### config.mk
export PLATFORM = ihp-sg13g2
export DESIGN_NAME = ext_bus_region_slave
export DESIGN_NICKNAME = d
export VERILOG_FILES = /design/src/rtl/ext_bus_region_slave.sv
export SDC_FILE = /design/constraint.sdc
export NUM_CORES = 1
export LEC_CHECK = 0
export BUFFER_PORTS_ARGS = -buffer_cell sg13g2_buf_2
export CORE_MARGIN = 22
export CORE_UTILIZATION = 50
export CTS_CLUSTER_SIZE = 4
export DETAILED_ROUTE_END_ITERATION = 12
export MAX_ROUTING_LAYER = Metal4
export PLACE_DENSITY_LB_ADDON = 0.12
export SLEW_MARGIN = 20
export SYNTH_ARGS = -nofsm -noshare
export SYNTH_HDL_FRONTEND = slang
export SYNTH_SLANG_ARGS = --single-unit
### constraint.sdc
create_clock -name clk -period 2 [get_ports clk]
set_input_delay 0.1 -clock clk [delete_from_list [all_inputs] [get_ports clk]]
set_output_delay 0.1 -clock clk [all_outputs]
set_load 0.005 [all_outputs]
### src/rtl/ext_bus_region_slave.sv
// Multiplexed external-bus responder: multi-phase address collection, windowed decode,
// one-shot backend request/ack with a minimum wait and a timeout before EXT_READY.
module ext_bus_region_slave #(
  parameter int AD_W        = 16,
  parameter int ADDR_PHASES = 2,
  parameter int DATA_W      = 8,
  parameter int REGIONS     = 2,
  parameter logic [REGIONS*AD_W*ADDR_PHASES-1:0] REGION_BASE = {32'h00000000, 32'h1A100000},
  parameter logic [REGIONS*AD_W*ADDR_PHASES-1:0] REGION_MASK = {32'h00000000, 32'hFFFE0000},
  parameter logic [AD_W*ADDR_PHASES-1:0]         LOCAL_LIMIT = 32'h00001000,
  parameter int MIN_WAIT    = 2,
  parameter int TIMEOUT     = 255
) (
  input  logic                          clk,
  input  logic                          rst,
  input  logic                          ae,
  input  logic                          ext_read,
  input  logic                          ext_write,
  input  logic [AD_W-1:0]               ad_in,
  output logic [AD_W-1:0]               ad_out,
  output logic                          ad_oe,
  output logic                          ext_ready,
  output logic [REGIONS-1:0]            region_sel,
  output logic [AD_W*ADDR_PHASES-1:0]   mem_addr,
  output logic [DATA_W-1:0]             mem_wdata,
  output logic                          mem_rd,
  output logic                          mem_wr,
  input  logic [DATA_W-1:0]             mem_rdata,
  input  logic                          mem_ack,
  output logic                          bus_err,
  output logic                          addr_err
);

  localparam int ADDR_W = AD_W*ADDR_PHASES;
  localparam int PH_W   = $clog2(ADDR_PHASES+1);
  localparam int CNT_W  = $clog2(TIMEOUT+1);
  localparam logic [PH_W-1:0]  PH_FULL = PH_W'(ADDR_PHASES);
  localparam logic [CNT_W-1:0] MIN_CNT = CNT_W'(MIN_WAIT);
  localparam logic [CNT_W-1:0] TO_CNT  = CNT_W'(TIMEOUT);

  typedef enum logic [2:0] {IDLE, ADDR, ARMED, REQ, WAIT, DONE} state_t;

  state_t              state;
  logic [PH_W-1:0]     phase_cnt;
  logic [ADDR_W-1:0]   addr_buf;
  logic [CNT_W-1:0]    cnt;
  logic [DATA_W-1:0]   rdata_q;
  logic                is_wr;
  logic                ack_seen;

  logic [REGIONS-1:0]  hit_oh;
  logic                found;
  logic [CNT_W-1:0]    next_cnt;
  logic                ack_now;
  logic                strobe_on;

  // Lowest-index window wins; on-chip addresses are never claimed.
  always_comb begin
    hit_oh = '0;
    found  = 1'b0;
    for (int i = 0; i < REGIONS; i++) begin
      if (!found && ((addr_buf & REGION_MASK[i*ADDR_W +: ADDR_W]) ==
                     (REGION_BASE[i*ADDR_W +: ADDR_W] & REGION_MASK[i*ADDR_W +: ADDR_W]))) begin
        hit_oh[i] = 1'b1;
        found     = 1'b1;
      end
    end
    if (addr_buf < LOCAL_LIMIT) hit_oh = '0;
  end

  assign next_cnt  = cnt + CNT_W'(1);
  assign ack_now   = ack_seen | mem_ack;
  assign strobe_on = is_wr ? ext_write : ext_read;

  always_ff @(posedge clk or posedge rst) begin
    if (rst) begin
      state      <= IDLE;
      phase_cnt  <= '0;
      addr_buf   <= '0;
      cnt        <= '0;
      rdata_q    <= '0;
      is_wr      <= 1'b0;
      ack_seen   <= 1'b0;
      ad_out     <= '0;
      ad_oe      <= 1'b0;
      ext_ready  <= 1'b0;
      region_sel <= '0;
      mem_addr   <= '0;
      mem_wdata  <= '0;
      mem_rd     <= 1'b0;
      mem_wr     <= 1'b0;
      bus_err    <= 1'b0;
      addr_err   <= 1'b0;
    end else begin
      mem_rd   <= 1'b0;
      mem_wr   <= 1'b0;
      bus_err  <= 1'b0;
      addr_err <= 1'b0;
      if (ae) begin
        state <= ADDR;
        if (state != ADDR) begin
          // Fresh address (possibly aborting an access in flight).
          phase_cnt           <= PH_W'(1);
          addr_buf[AD_W-1:0]  <= ad_in;
          ext_ready           <= 1'b0;
          ad_oe               <= 1'b0;
          ad_out              <= '0;
          region_sel          <= '0;
          ack_seen            <= 1'b0;
        end else if (phase_cnt < PH_FULL) begin
          addr_buf[int'(phase_cnt)*AD_W +: AD_W] <= ad_in;
          phase_cnt <= phase_cnt + PH_W'(1);
        end
      end else begin
        case (state)
          ADDR: begin
            phase_cnt <= '0;
            if (phase_cnt == PH_FULL) begin
              mem_addr   <= addr_buf;
              region_sel <= hit_oh;
              state      <= (|hit_oh) ? ARMED : IDLE;
            end else begin
              addr_err <= 1'b1;
              state    <= IDLE;
            end
          end
          ARMED: begin
            if (ext_read && ext_write) begin
              bus_err    <= 1'b1;
              region_sel <= '0;
              state      <= IDLE;
            end else if (ext_write || ext_read) begin
              if (ext_write) mem_wdata <= ad_in[DATA_W-1:0];
              is_wr    <= ext_write;
              mem_wr   <= ext_write;
              mem_rd   <= ext_read;
              cnt      <= '0;
              ack_seen <= 1'b0;
              state    <= REQ;
            end
          end
          REQ, WAIT: begin
            // cnt is the cycle offset from the request cycle.
            state <= WAIT;
            cnt   <= next_cnt;
            if (mem_ack && !ack_seen) begin
              ack_seen <= 1'b1;
              if (!is_wr) rdata_q <= mem_rdata;
            end
            if (ack_now && next_cnt >= MIN_CNT) begin
              state     <= DONE;
              ext_ready <= 1'b1;
              ad_oe     <= !is_wr;
              ad_out    <= is_wr ? '0 : AD_W'(ack_seen ? rdata_q : mem_rdata);
            end else if (next_cnt >= TO_CNT) begin
              state     <= DONE;
              ext_ready <= 1'b1;
              bus_err   <= 1'b1;
              rdata_q   <= '1;
              ad_oe     <= !is_wr;
              ad_out    <= is_wr ? '0 : AD_W'({DATA_W{1'b1}});
            end
          end
          DONE: begin
            if (!strobe_on) begin
              ext_ready  <= 1'b0;
              ad_oe      <= 1'b0;
              ad_out     <= '0;
              region_sel <= '0;
              state      <= IDLE;
            end
          end
          default: state <= IDLE;
        endcase
      end
    end
  end

endmodule

==> impl_metrics.prom, run 1 <==
# TYPE chip_impl_metric gauge
chip_impl_info{name="max_stage_delay_cell_worst_path",value="sg13g2_a221oi_1"} 1
chip_impl_metric{name="rows",unit=""} 35
chip_impl_metric{name="die_ar",unit="µm²"} 32300
chip_impl_metric{name="areaGrowthSynthToFinish",unit="%"} 14.7
chip_impl_info{name="clock_tree.root_cell",value="sg13g2_buf_4"} 1
chip_impl_info{name="global_route.peak_usage_layer",value="Metal2"} 1
chip_impl_metric{name="req_time_crit_path",unit="ns"} 2.22
chip_impl_metric{name="drive_above_1_share",unit="%"} 21.2
chip_impl_metric{name="hold_slack_final",unit="ns"} 0.0165
chip_impl_metric{name="routed-wl-metal3",unit="µm"} 7030
chip_impl_metric{name="detailed_place_hpwl",unit="µm"} 12200
chip_impl_metric{name="fillers",unit=""} 889
chip_impl_metric{name="max_cap_viol_count",unit=""} 0
chip_impl_info{name="hold_path.class",value="in -> reg"} 1
chip_impl_metric{name="start_util",unit="%"} 51.3
chip_impl_metric{name="route.detailed.wl_per_inst",unit="µm"} 29.7
chip_impl_metric{name="synthesis.area_per_instance",unit="µm²"} 23.2
chip_impl_metric{name="fmaxAchievable",unit="MHz"} 628
chip_impl_metric{name="drcViolationCount",unit=""} 0
chip_impl_info{name="synth_flop_cell",value="sg13g2_dfrbpq_1"} 1
chip_impl_metric{name="drtIter0Drc",unit=""} 117
chip_impl_metric{name="critical_path.max_stage_delay",unit="ns"} 0.27
chip_impl_metric{name="synth.cell_area",unit="µm²"} 9190
chip_impl_metric{name="postCtsSetupRepairBufs",unit=""} 0
chip_impl_metric{name="cp_data_arrival_time",unit="ns"} 1.81
chip_impl_info{name="status",value="complete, but fails checks"} 1
chip_impl_metric{name="drt_wl_total",unit="µm"} 15800
chip_impl_info{name="synthDominantAreaCellType",value="sg13g2_dfrbpq_1"} 1
chip_impl_metric{name="max_slew.worst_pin.slew",unit="ns"} 0.469
chip_impl_metric{name="final_hold_viol_count",unit=""} 0
chip_impl_metric{name="numPortBuffers",unit=""} 85
chip_impl_metric{name="cts.reportedPaths.clkPinSlew",unit="ns"} 0.04
chip_impl_metric{name="globalRoutemetal3Util",unit="%"} 10.9
chip_impl_info{name="crit-reg2reg-launch",value="cnt[4]"} 1
chip_impl_metric{name="period_share",unit="%"} 79.6
chip_impl_metric{name="globalRoutemetal2Util",unit="%"} 17.1
chip_impl_info{name="rsz0062_at_grt",value="no"} 1
chip_impl_metric{name="overflow",unit=""} 0
chip_impl_metric{name="grt_pass1_wl",unit="µm"} 24500
chip_impl_metric{name="vdd_ir_drop_max",unit="mV"} 5.52
chip_impl_metric{name="worstSkewPairLatency",unit="ns"} 0.34
chip_impl_info{name="worst_setup_path_startpoint",value="cnt[4]"} 1
chip_impl_metric{name="setup_viol",unit=""} 0
chip_impl_metric{name="finish.net_count",unit=""} 563
chip_impl_metric{name="metal4_usage",unit="%"} 0.0573
chip_impl_info{name="tritoncts",value="built"} 1
chip_impl_metric{name="metal4_routed_length",unit="µm"} 146
chip_impl_metric{name="cts_inserted_buffers",unit=""} 17
chip_impl_metric{name="skew",unit="ns"} 0.00393
chip_impl_metric{name="synthCells",unit=""} 397
chip_impl_metric{name="gp_congestion",unit=""} 0.648
chip_impl_metric{name="final_antenna_net_count",unit=""} 0
chip_impl_metric{name="final_max_slew_viol_count",unit=""} 0
chip_impl_info{name="endpoint_kind",value="register"} 1
chip_impl_metric{name="drt_pass1_iterations",unit=""} 4
chip_impl_info{name="worstSetupPathType",value="reg -> reg"} 1
chip_impl_metric{name="timing.slew.headroom",unit="%"} 81.3
chip_impl_info{name="layout_commonest_cell",value="sg13g2_dfrbpq_1"} 1
chip_impl_metric{name="antenna_found_initial",unit=""} 0
chip_impl_metric{name="worst-path-max-fanout",unit=""} 8
chip_impl_metric{name="detailroute.via_count",unit=""} 3274
chip_impl_metric{name="num_io_pins",unit=""} 94
chip_impl_metric{name="cts-root-to-sink-buffers",unit=""} 2
chip_impl_metric{name="drv_fanout",unit=""} 1
chip_impl_metric{name="first_global_vias",unit=""} 3700
chip_impl_metric{name="p_leak",unit="nW"} 533
chip_impl_metric{name="core_area",unit="µm²"} 17900
chip_impl_metric{name="grt_use_total",unit="%"} 9.50
chip_impl_metric{name="grt_max_degree",unit=""} 17
chip_impl_metric{name="postSynthRegisterBits",unit=""} 111
chip_impl_info{name="timing.hold.worst.start",value="ae"} 1
chip_impl_metric{name="final_core_utilization",unit="%"} 58.9
chip_impl_metric{name="routed_via_density",unit=""} 6.15
chip_impl_metric{name="power.density_cell_area",unit="nW/µm²"} 618
chip_impl_info{name="failed_checks",value="fanout limit"} 1
chip_impl_metric{name="final.setup.tns",unit="ns"} 0
chip_impl_metric{name="antenna-diode-count",unit=""} 0
chip_impl_info{name="timing.critical_path.cells",value="nand4_1 -> nor4_2 -> nor3_1 -> a221oi_1 -> buf_1 -> mux2_1"} 1
chip_impl_info{name="synth_area_leaders",value="sg13g2_dfrbpq_1 (59%), sg13g2_mux2_1 (20%), sg13g2_buf_8 (2.3%), sg13g2_a21o_1 (1.7%), sg13g2_o21ai_1 (1.6%)"} 1
chip_impl_metric{name="seq_area_frac_synth",unit="%"} 59.2
chip_impl_metric{name="synthesis.yosys.warnings",unit=""} 1
chip_impl_metric{name="taps",unit=""} 0
chip_impl_metric{name="yosysTopAreaCellShare",unit="%"} 59.2
chip_impl_metric{name="fp.dieH",unit="µm"} 180
chip_impl_metric{name="number_of_clock_sinks",unit=""} 111
chip_impl_metric{name="die_width",unit="µm"} 180
chip_impl_metric{name="route.layer.metal2.wl",unit="µm"} 8650
chip_impl_metric{name="synthDistinctLibCells",unit=""} 36
chip_impl_info{name="timing.critical_path.from_type",value="register"} 1
chip_impl_metric{name="time_the_final_worst_path_needs_with_i_o_delays_and_setup",unit="ns"} 1.59
chip_impl_metric{name="cts_max_level",unit=""} 4
chip_impl_info{name="highest_count_cells_in_the_layout_ignoring_fill_and_taps",value="sg13g2_dfrbpq_1 (111), sg13g2_mux2_1 (100), sg13g2_buf_2 (88)"} 1
final timing paths:
| check | end | slack, ns | cells past startpoint |
|---|---|---|---|
| worst min register to register | mem_addr[6] | 0.32 | 1 |
| worst max register to register | ad_out[4] | 0.41 | 6 |
| worst max-delay path | ad_out[4] | 0.41 | 6 |
| max in group asynchronous | rdata_q[0] | 1.37 | 5 |
| min in group asynchronous | phase_cnt[1] | 0.16 | 3 |
| worst min-delay path | state[0] | 0.02 | 3 |
area by class of cell:
class | instances | area (µm²) | area share (%)
clock buffers | 17 | 392 | 3.72
inverters | 10 | 56.2 | 0.534
multi-input cells | 240 | 3220 | 30.5
clock inverters | 1 | 5.44 | 0.0516
tie cells | 8 | 58.1 | 0.551
flip-flops and latches | 111 | 5440 | 51.6
repair buffers | 145 | 1380 | 13.0
routing by layer:
| layer | part of all wire (%) | vias up |
|---|---|---|
| Metal2 | 55 | 1519 |
| Metal3 | 44 | 24 |
| Metal5 | 0 | - |
| Metal1 | - | 1731 |
| Metal4 | 0.92 | 0 |
cells in the mapped netlist (all sizes together) (3+ instances only):
library cell and number:
nand3 5, a21o 12, nor4 7, buf 35, inv 10, nor2 12
nand2b 11, a21oi 10, nor2b 6, or2 13, o21ai 16, mux2 101
and3 3, and2 3, nand4 3, nand2 12, nor3 12, a22oi 3
dfrbpq 111
metrics by stage:
step,setup WS [ns],cell area [µm²],power (mW),cells
2_1_floorplan,0.720,9240,4.94,404
3_3_place_gp,0.492,9850,5.42,496
3_5_place_dp,0.411,9850,5.44,496
4_1_cts,0.403,10500,6.59,532
5_1_grt,0.278,10500,6.80,532
6_report,0.409,10500,6.51,532
report_power, final:
part	switching, mW	internal [mW]
combinational	0.380	0.699
sequential	0.309	4.00
clock	0.514	0.605
total	1.20	5.31
registers in the layout, indices dropped and copies added (netlist names), 2 cells and up:
signal,cells
region_sel,2
mem_addr,32
mem_wdata,8
phase_cnt,2
ad_out,8
rdata_q,8
addr_buf,32
cnt,8
state,3
logic make-up (layout without fill, tap and decap cells):
group | Yosys count | count (layout) | synth area share [%]
buffers and inverters | 45 | 173 | 5.78
and+or+nand+nor | 93 | 93 | 9.65
xor gates and xnor gates | 3 | 3 | 0.474
DFF | 111 | 111 | 59.2
muxes | 101 | 101 | 20.0
other | 1 | 8 | 0.0790
AOI/OAI and AO/OA | 43 | 43 | 4.89
timing repair:
action | in CTS | in global routing
hold endpoints to repair | 42 | 0
hold buffers | 18 | 0
resized for setup | 0 | 0
endpoints found under the setup margin | 0 | 0
critical path, delay by kind of cell (launching register included):
kind,cells,cell delay (ns)
compound gates,1,0.27
buf+inv,1,0.26
flops,1,0.23
mux,1,0.20
simple gates,3,0.50
No activity file was read; power rests on OpenSTA's default activity.
==> run 2: changes to the inputs <==
Settings changed: CORE_UTILIZATION 50 to 56.
Clock period 2 ns to 1.6 ns, I/O delays scaled along.
==> run 2 against run 1 <==
The flow still finishes with violations (fanout limit). Critical endpoint unchanged. Total power rose by 25%. Register-to-register slack got worse by 0.23 ns. Largest cell class unchanged. Clock skew is 0.0013 ns higher.
==> impl_metrics.prom, run 2 (synthesized netlist as in run 1, its figures left out) <==
# TYPE chip_impl_metric gauge
chip_impl_info{name="status",value="complete, but fails checks"} 1
chip_impl_info{name="failed_checks",value="fanout limit"} 1
chip_impl_metric{name="globalRoutemetal2Util",unit="%"} 17.9
chip_impl_metric{name="regArea",unit="µm²"} 5440
chip_impl_info{name="hold-path-endpoint",value="rdata_q[3]"} 1
chip_impl_metric{name="max_cap_viol_count",unit=""} 0
chip_impl_metric{name="areaGrowthSynthToFinish",unit="%"} 16.2
chip_impl_metric{name="first_global_vias",unit=""} 3663
chip_impl_metric{name="multiInputGateArea",unit="µm²"} 3220
chip_impl_info{name="tritoncts",value="built"} 1
chip_impl_metric{name="rows",unit=""} 33
chip_impl_metric{name="fp.dieH",unit="µm"} 172
chip_impl_info{name="highest_count_cells_in_the_layout_ignoring_fill_and_taps",value="sg13g2_dfrbpq_1 (111), sg13g2_mux2_1 (100), sg13g2_buf_2 (91)"} 1
chip_impl_metric{name="grt_pass1_wl",unit="µm"} 24200
chip_impl_metric{name="max_slew.worst_pin.slew",unit="ns"} 0.384
chip_impl_metric{name="fmaxAchievable",unit="MHz"} 706
chip_impl_info{name="layout_top_registers",value="addr_buf x32, mem_addr x32"} 1
chip_impl_metric{name="drt_wl_total",unit="µm"} 15700
chip_impl_metric{name="num_io_pins",unit=""} 94
chip_impl_info{name="global_route.peak_usage_layer",value="Metal2"} 1
chip_impl_metric{name="time_the_final_worst_path_needs_with_i_o_delays_and_setup",unit="ns"} 1.42
chip_impl_metric{name="postCtsSetupRepairBufs",unit=""} 0
chip_impl_metric{name="detailroute.via_count",unit=""} 3277
chip_impl_metric{name="period_share",unit="%"} 88.5
chip_impl_info{name="regToRegEndpoint",value="ad_out[4]"} 1
chip_impl_info{name="rsz0062_at_grt",value="no"} 1
chip_impl_info{name="crit-reg2reg-launch",value="cnt[3]"} 1
chip_impl_metric{name="drt_pass1_iterations",unit=""} 4
chip_impl_metric{name="p_leak",unit="nW"} 407
chip_impl_metric{name="vdd_ir_drop_max",unit="mV"} 5.77
chip_impl_metric{name="hold_slack_final",unit="ns"} 0.0127
chip_impl_metric{name="finish.net_count",unit=""} 573
chip_impl_metric{name="die_width",unit="µm"} 172
chip_impl_info{name="timing.critical_path.from_type",value="register"} 1
chip_impl_metric{name="antenna-diode-count",unit=""} 0
chip_impl_metric{name="numPlacedInstances",unit=""} 500
chip_impl_metric{name="route.detailed.wl_per_inst",unit="µm"} 29.0
chip_impl_metric{name="timing.slew.headroom",unit="%"} 84.7
chip_impl_metric{name="final_hold_viol_count",unit=""} 0
chip_impl_metric{name="overflow",unit=""} 0
chip_impl_metric{name="routed_via_density",unit=""} 6.05
chip_impl_metric{name="cts_inserted_buffers",unit=""} 17
chip_impl_metric{name="die_ar",unit="µm²"} 29600
chip_impl_info{name="endpoint_kind",value="register"} 1
chip_impl_info{name="hold_path.class",value="in -> reg"} 1
chip_impl_metric{name="final.setup.tns",unit="ns"} 0
chip_impl_metric{name="cts_max_level",unit=""} 4
chip_impl_metric{name="taps",unit=""} 0
chip_impl_metric{name="metal4_usage",unit="%"} 0
chip_impl_metric{name="worstSkewPairLatency",unit="ns"} 0.34
chip_impl_metric{name="final_antenna_net_count",unit=""} 0
chip_impl_info{name="timing.hold.worst.start",value="mem_rdata[3]"} 1
chip_impl_metric{name="numPortBuffers",unit=""} 85
chip_impl_info{name="layout_commonest_cell",value="sg13g2_dfrbpq_1"} 1
chip_impl_metric{name="grt_use_total",unit="%"} 10.2
chip_impl_metric{name="final_instance_count_excl_fillers",unit=""} 542
chip_impl_metric{name="hold_depth",unit=""} 3
chip_impl_metric{name="detailed_place_hpwl",unit="µm"} 12100
chip_impl_metric{name="cp_data_arrival_time",unit="ns"} 1.64
chip_impl_metric{name="worst-path-max-fanout",unit=""} 8
chip_impl_metric{name="reg2reg_depth",unit=""} 6
chip_impl_metric{name="drive_above_1_share",unit="%"} 21.6
chip_impl_metric{name="r2r_setup_slack",unit="ns"} 0.18
chip_impl_metric{name="drtIter0Drc",unit=""} 134
chip_impl_metric{name="antenna_found_initial",unit=""} 0
chip_impl_metric{name="gp_congestion",unit=""} 0.646
chip_impl_metric{name="final_max_slew_viol_count",unit=""} 0
chip_impl_metric{name="globalRoutemetal3Util",unit="%"} 12.1
chip_impl_metric{name="setup_viol",unit=""} 0
chip_impl_metric{name="power.density_cell_area",unit="nW/µm²"} 763
chip_impl_metric{name="req_time_crit_path",unit="ns"} 1.82
chip_impl_info{name="clock_tree.root_cell",value="sg13g2_buf_4"} 1
chip_impl_metric{name="cts-root-to-sink-buffers",unit=""} 2
chip_impl_metric{name="cts.reportedPaths.clkPinSlew",unit="ns"} 0.04
chip_impl_metric{name="drcViolationCount",unit=""} 0
chip_impl_metric{name="fillers",unit=""} 707
chip_impl_metric{name="number_of_clock_sinks",unit=""} 111
chip_impl_metric{name="core_area",unit="µm²"} 15900
chip_impl_metric{name="start_util",unit="%"} 57.7
chip_impl_info{name="worstSetupPathType",value="reg -> reg"} 1
chip_impl_metric{name="drv_fanout",unit=""} 1
chip_impl_metric{name="grt_max_degree",unit=""} 17
chip_impl_metric{name="skew",unit="ns"} 0.00525
## run 2: report_power, final
part	internal [mW]	total, mW	switching [mW]
sequential	5.01	5.40	0.394
clock	0.757	1.37	0.612
combinational	0.886	1.38	0.490
## run 2: layer usage
metal,up-vias,routed length (µm)
Metal2,1475,8280
Metal4,0,166
Metal5,-,0
Metal1,1751,-
Metal3,51,7250
## run 2: worst max path at each step
stage / start / endpoint / slack (ns)
finish: cnt[3] / ad_out[4] / 0.18
global route: cnt[3] / ad_out[4] / 0.08
CTS: cnt[3] / ad_out[4] / 0.11
detailed placement: cnt[4] / ad_out[4] / 0.11
global placement: cnt[3] / ad_oe / 0.19
floorplan: rst / ack_seen / 0.34
## run 2: layout make-up
type                            count  share of cell area (%)
Timing Repair Buffer              155                    14.2
Clock buffer                       17                    3.67
Multi-Input combinational cell    240                    30.1
Sequential cell                   111                    50.9
Inverter                           10                   0.527
Tie cell                            8                   0.544
Clock inverter                      1                  0.0510
## run 2: timing repair
item | 4_1_cts | 5_1_grt
hold endpoints to repair | 42 | 5
endpoints found under the setup margin | 0 | 8
gates resized for setup | 0 | 1
hold buffers | 19 | 5
## run 2: through the flow
step	worst slack (ns)	utilization, %	instance area (µm²)	total power [mW]
CTS	0.110	66.5	10600	8.21
finish	0.183	67.1	10700	8.14
global route	0.0755	67.1	10700	8.50
global placement	0.188	62.1	9890	6.75
floorplan	0.340	-	9240	6.18
detailed placement	0.115	62.1	9890	6.80
## run 2: worst max-delay path: stages, from the launching register on
cell and delay, ns:
sg13g2_dfrbpq_1 0.23, sg13g2_nand4_1 0.21, sg13g2_nor4_2 0.20, sg13g2_nor3_1 0.07, sg13g2_a221oi_1 0.19, sg13g2_buf_2 0.20, sg13g2_mux2_1 0.19
==> run 3: changes to the inputs <==
Settings changed: CORE_UTILIZATION 56 to 60.
Clock period 1.6 ns to 1.7 ns, I/O delays scaled along.
==> run 3 against run 2 <==
The flow still finishes with violations (fanout limit). Via count fell by 2.0%. Largest power group unchanged. Die area fell by 5.0%. Total power fell by 6.0%.
==> impl_metrics.prom, run 3 (synthesized netlist as in run 1, its figures left out) <==
# TYPE chip_impl_metric gauge
chip_impl_metric{name="routed_via_density",unit=""} 5.98
chip_impl_metric{name="taps",unit=""} 0
chip_impl_metric{name="drive_above_1_share",unit="%"} 21.6
chip_impl_metric{name="antenna-diode-count",unit=""} 0
chip_impl_metric{name="skew",unit="ns"} 0.00383
chip_impl_metric{name="die_ar",unit="µm²"} 28100
chip_impl_metric{name="period_share",unit="%"} 90.0
chip_impl_metric{name="power.density_cell_area",unit="nW/µm²"} 719
chip_impl_metric{name="pwr-share-seq",unit="%"} 66.1
chip_impl_metric{name="max_cap_viol_count",unit=""} 0
chip_impl_metric{name="hold_slack_final",unit="ns"} 0.0233
chip_impl_metric{name="cts_inserted_buffers",unit=""} 17
chip_impl_info{name="timing.critical_path.cells",value="nand4_1 -> nor4_2 -> nor3_1 -> a221oi_1 -> buf_8 -> mux2_1"} 1
chip_impl_info{name="status",value="complete, but fails checks"} 1
chip_impl_metric{name="num_io_pins",unit=""} 94
chip_impl_metric{name="timing.critical_path.buf_inv",unit=""} 1
chip_impl_metric{name="req_time_crit_path",unit="ns"} 1.92
chip_impl_info{name="clock_tree.root_cell",value="sg13g2_buf_4"} 1
chip_impl_metric{name="setup_viol",unit=""} 0
chip_impl_metric{name="drv_fanout",unit=""} 1
chip_impl_metric{name="share_comb_of_total_power",unit="%"} 16.9
chip_impl_metric{name="drtIter0Drc",unit=""} 127
chip_impl_info{name="hold_path.class",value="in -> reg"} 1
chip_impl_info{name="max_stage_delay_cell_worst_path",value="sg13g2_a221oi_1"} 1
chip_impl_metric{name="max_slew.worst_pin.slew",unit="ns"} 0.348
chip_impl_metric{name="grt_pass1_wl",unit="µm"} 24300
chip_impl_metric{name="core_area",unit="µm²"} 14900
chip_impl_metric{name="final_core_utilization",unit="%"} 71.3
chip_impl_metric{name="clock_share_of_power",unit="%"} 17.0
chip_impl_metric{name="timing.slew.headroom",unit="%"} 86.1
chip_impl_metric{name="drt_pass1_iterations",unit=""} 4
chip_impl_info{name="layout_commonest_cell",value="sg13g2_dfrbpq_1"} 1
chip_impl_info{name="highest_count_cells_in_the_layout_ignoring_fill_and_taps",value="sg13g2_dfrbpq_1 (111), sg13g2_mux2_1 (100), sg13g2_buf_2 (90)"} 1
chip_impl_metric{name="cts-root-to-sink-buffers",unit=""} 2
chip_impl_metric{name="overflow",unit=""} 0
chip_impl_info{name="rsz0062_at_grt",value="no"} 1
chip_impl_metric{name="post-route-worst-setup-slack",unit="ns"} 0.170
chip_impl_metric{name="grt_use_total",unit="%"} 10.6
chip_impl_metric{name="die_width",unit="µm"} 168
chip_impl_metric{name="p_leak",unit="nW"} 344
chip_impl_metric{name="power.internal",unit="mW"} 6.26
chip_impl_metric{name="drcViolationCount",unit=""} 0
chip_impl_metric{name="dpl-instance-area",unit="µm²"} 9870
chip_impl_metric{name="power.net_switching",unit="mW"} 1.40
chip_impl_metric{name="cts_max_level",unit=""} 4
chip_impl_metric{name="p_sw_share",unit="%"} 18.3
chip_impl_metric{name="gp_congestion",unit=""} 0.660
chip_impl_metric{name="detailed_place_hpwl",unit="µm"} 11800
chip_impl_metric{name="finish.net_count",unit=""} 568
chip_impl_metric{name="drt_wl_total",unit="µm"} 15500
chip_impl_metric{name="cp_data_arrival_time",unit="ns"} 1.75
chip_impl_metric{name="grt_max_degree",unit=""} 17
chip_impl_metric{name="final_hold_viol_count",unit=""} 0
chip_impl_metric{name="fp.dieH",unit="µm"} 168
chip_impl_metric{name="numPortBuffers",unit=""} 85
chip_impl_info{name="endpoint_kind",value="register"} 1
chip_impl_metric{name="final_antenna_net_count",unit=""} 0
chip_impl_info{name="path_delay_family",value="simple AND/OR/NAND/NOR gates"} 1
chip_impl_info{name="layout_top_registers",value="addr_buf x32, mem_addr x32"} 1
chip_impl_metric{name="critical_path.max_stage_delay",unit="ns"} 0.33
chip_impl_metric{name="rows",unit=""} 32
chip_impl_metric{name="areaGrowthSynthToFinish",unit="%"} 15.8
chip_impl_info{name="tritoncts",value="built"} 1
chip_impl_metric{name="stdcell_area",unit="µm²"} 10600
chip_impl_metric{name="vdd_ir_drop_max",unit="mV"} 12.3
chip_impl_metric{name="final_max_slew_viol_count",unit=""} 0
chip_impl_metric{name="time_the_final_worst_path_needs_with_i_o_delays_and_setup",unit="ns"} 1.53
chip_impl_metric{name="antenna_found_initial",unit=""} 0
chip_impl_metric{name="detailroute.via_count",unit=""} 3212
chip_impl_metric{name="number_of_clock_sinks",unit=""} 111
chip_impl_info{name="worstSetupPathType",value="reg -> reg"} 1
chip_impl_info{name="failed_checks",value="fanout limit"} 1
chip_impl_info{name="timing.critical_path.from_type",value="register"} 1
chip_impl_metric{name="first_global_vias",unit=""} 3608
chip_impl_metric{name="worst-path-max-fanout",unit=""} 8
chip_impl_metric{name="cts.reportedPaths.clkPinSlew",unit="ns"} 0.04
chip_impl_metric{name="final.setup.tns",unit="ns"} 0
chip_impl_metric{name="detailedPlace.worstSlack",unit="ns"} 0.190
chip_impl_metric{name="worstSkewPairLatency",unit="ns"} 0.34
chip_impl_metric{name="route.detailed.wl_per_inst",unit="µm"} 28.8
chip_impl_metric{name="fmaxAchievable",unit="MHz"} 653
chip_impl_metric{name="start_util",unit="%"} 61.6
-- run 3: cell types whose count changed in the layout (fill, tap and decap cells not counted), sizes merged --
| cell | delta |
|---|---|
| buf | -4 |
| dlygate4sd3 | -1 |
-- run 3: layout make-up --
type,instances,area (µm²)
timing repair buffer,150,1480
tie,8,58.1
multi-input combinational,240,3220
clock buffer,17,392
clock inverter,1,5.44
fill,644,4280
inverter,10,56.2
sequential,111,5440
-- run 3: what timing repair did --
item	in CTS	in global routing
setup buffers	0	0
hold buffers	20	3
hold endpoints to repair	43	3
gates resized for setup	0	0
-- run 3: final timing paths --
path	start	end	slack, ns	depth (start not counted)
worst max-delay path	cnt[4]	ad_out[2]	0.17	6
worst min-delay path	mem_rdata[6]	rdata_q[6]	0.02	3
worst max register to register	cnt[4]	ad_out[2]	0.17	6
worst min register to register	mem_addr[10]	mem_addr[10]	0.32	1
max in group asynchronous	rst	mem_addr[22]	1.12	5
min in group asynchronous	rst	phase_cnt[0]	0.03	2
-- run 3: metrics by stage --
| stage | total power, mW | std cells |
|---|---|---|
| after global placement | 6.35 | 496 |
| after CTS | 7.73 | 534 |
| after global routing | 8.01 | 537 |
| final | 7.66 | 537 |
| after detailed placement | 6.40 | 496 |
| after floorplan | 5.81 | 404 |
-- run 3: per-layer routing --
metal	GRT usage, %	up-vias	wire [µm]
Metal3	12.1	43	6840
Metal2	19.2	1433	8320
Metal1	-	1736	-
Metal5	-	-	0
Metal4	0.0482	0	306
-- run 3: power groups by stage --
| stage | logic [mW] | registers [mW] | clock network [mW] |
|---|---|---|---|
| after floorplan | 0.804 | 5.01 | 0 |
| after global placement | 1.25 | 5.10 | 0 |
| after detailed placement | 1.29 | 5.11 | 0 |
| after CTS | 1.32 | 5.08 | 1.33 |
| after global routing | 1.43 | 5.15 | 1.43 |
| final | 1.29 | 5.06 | 1.30 |
-- run 3: worst register-to-register path, stage delays in order (launching register included) --
cell,delay (ns)
sg13g2_dfrbpq_1,0.23
sg13g2_nand4_1,0.23
sg13g2_nor4_2,0.21
sg13g2_nor3_1,0.07
sg13g2_a221oi_1,0.33
sg13g2_buf_8,0.18
sg13g2_mux2_1,0.16
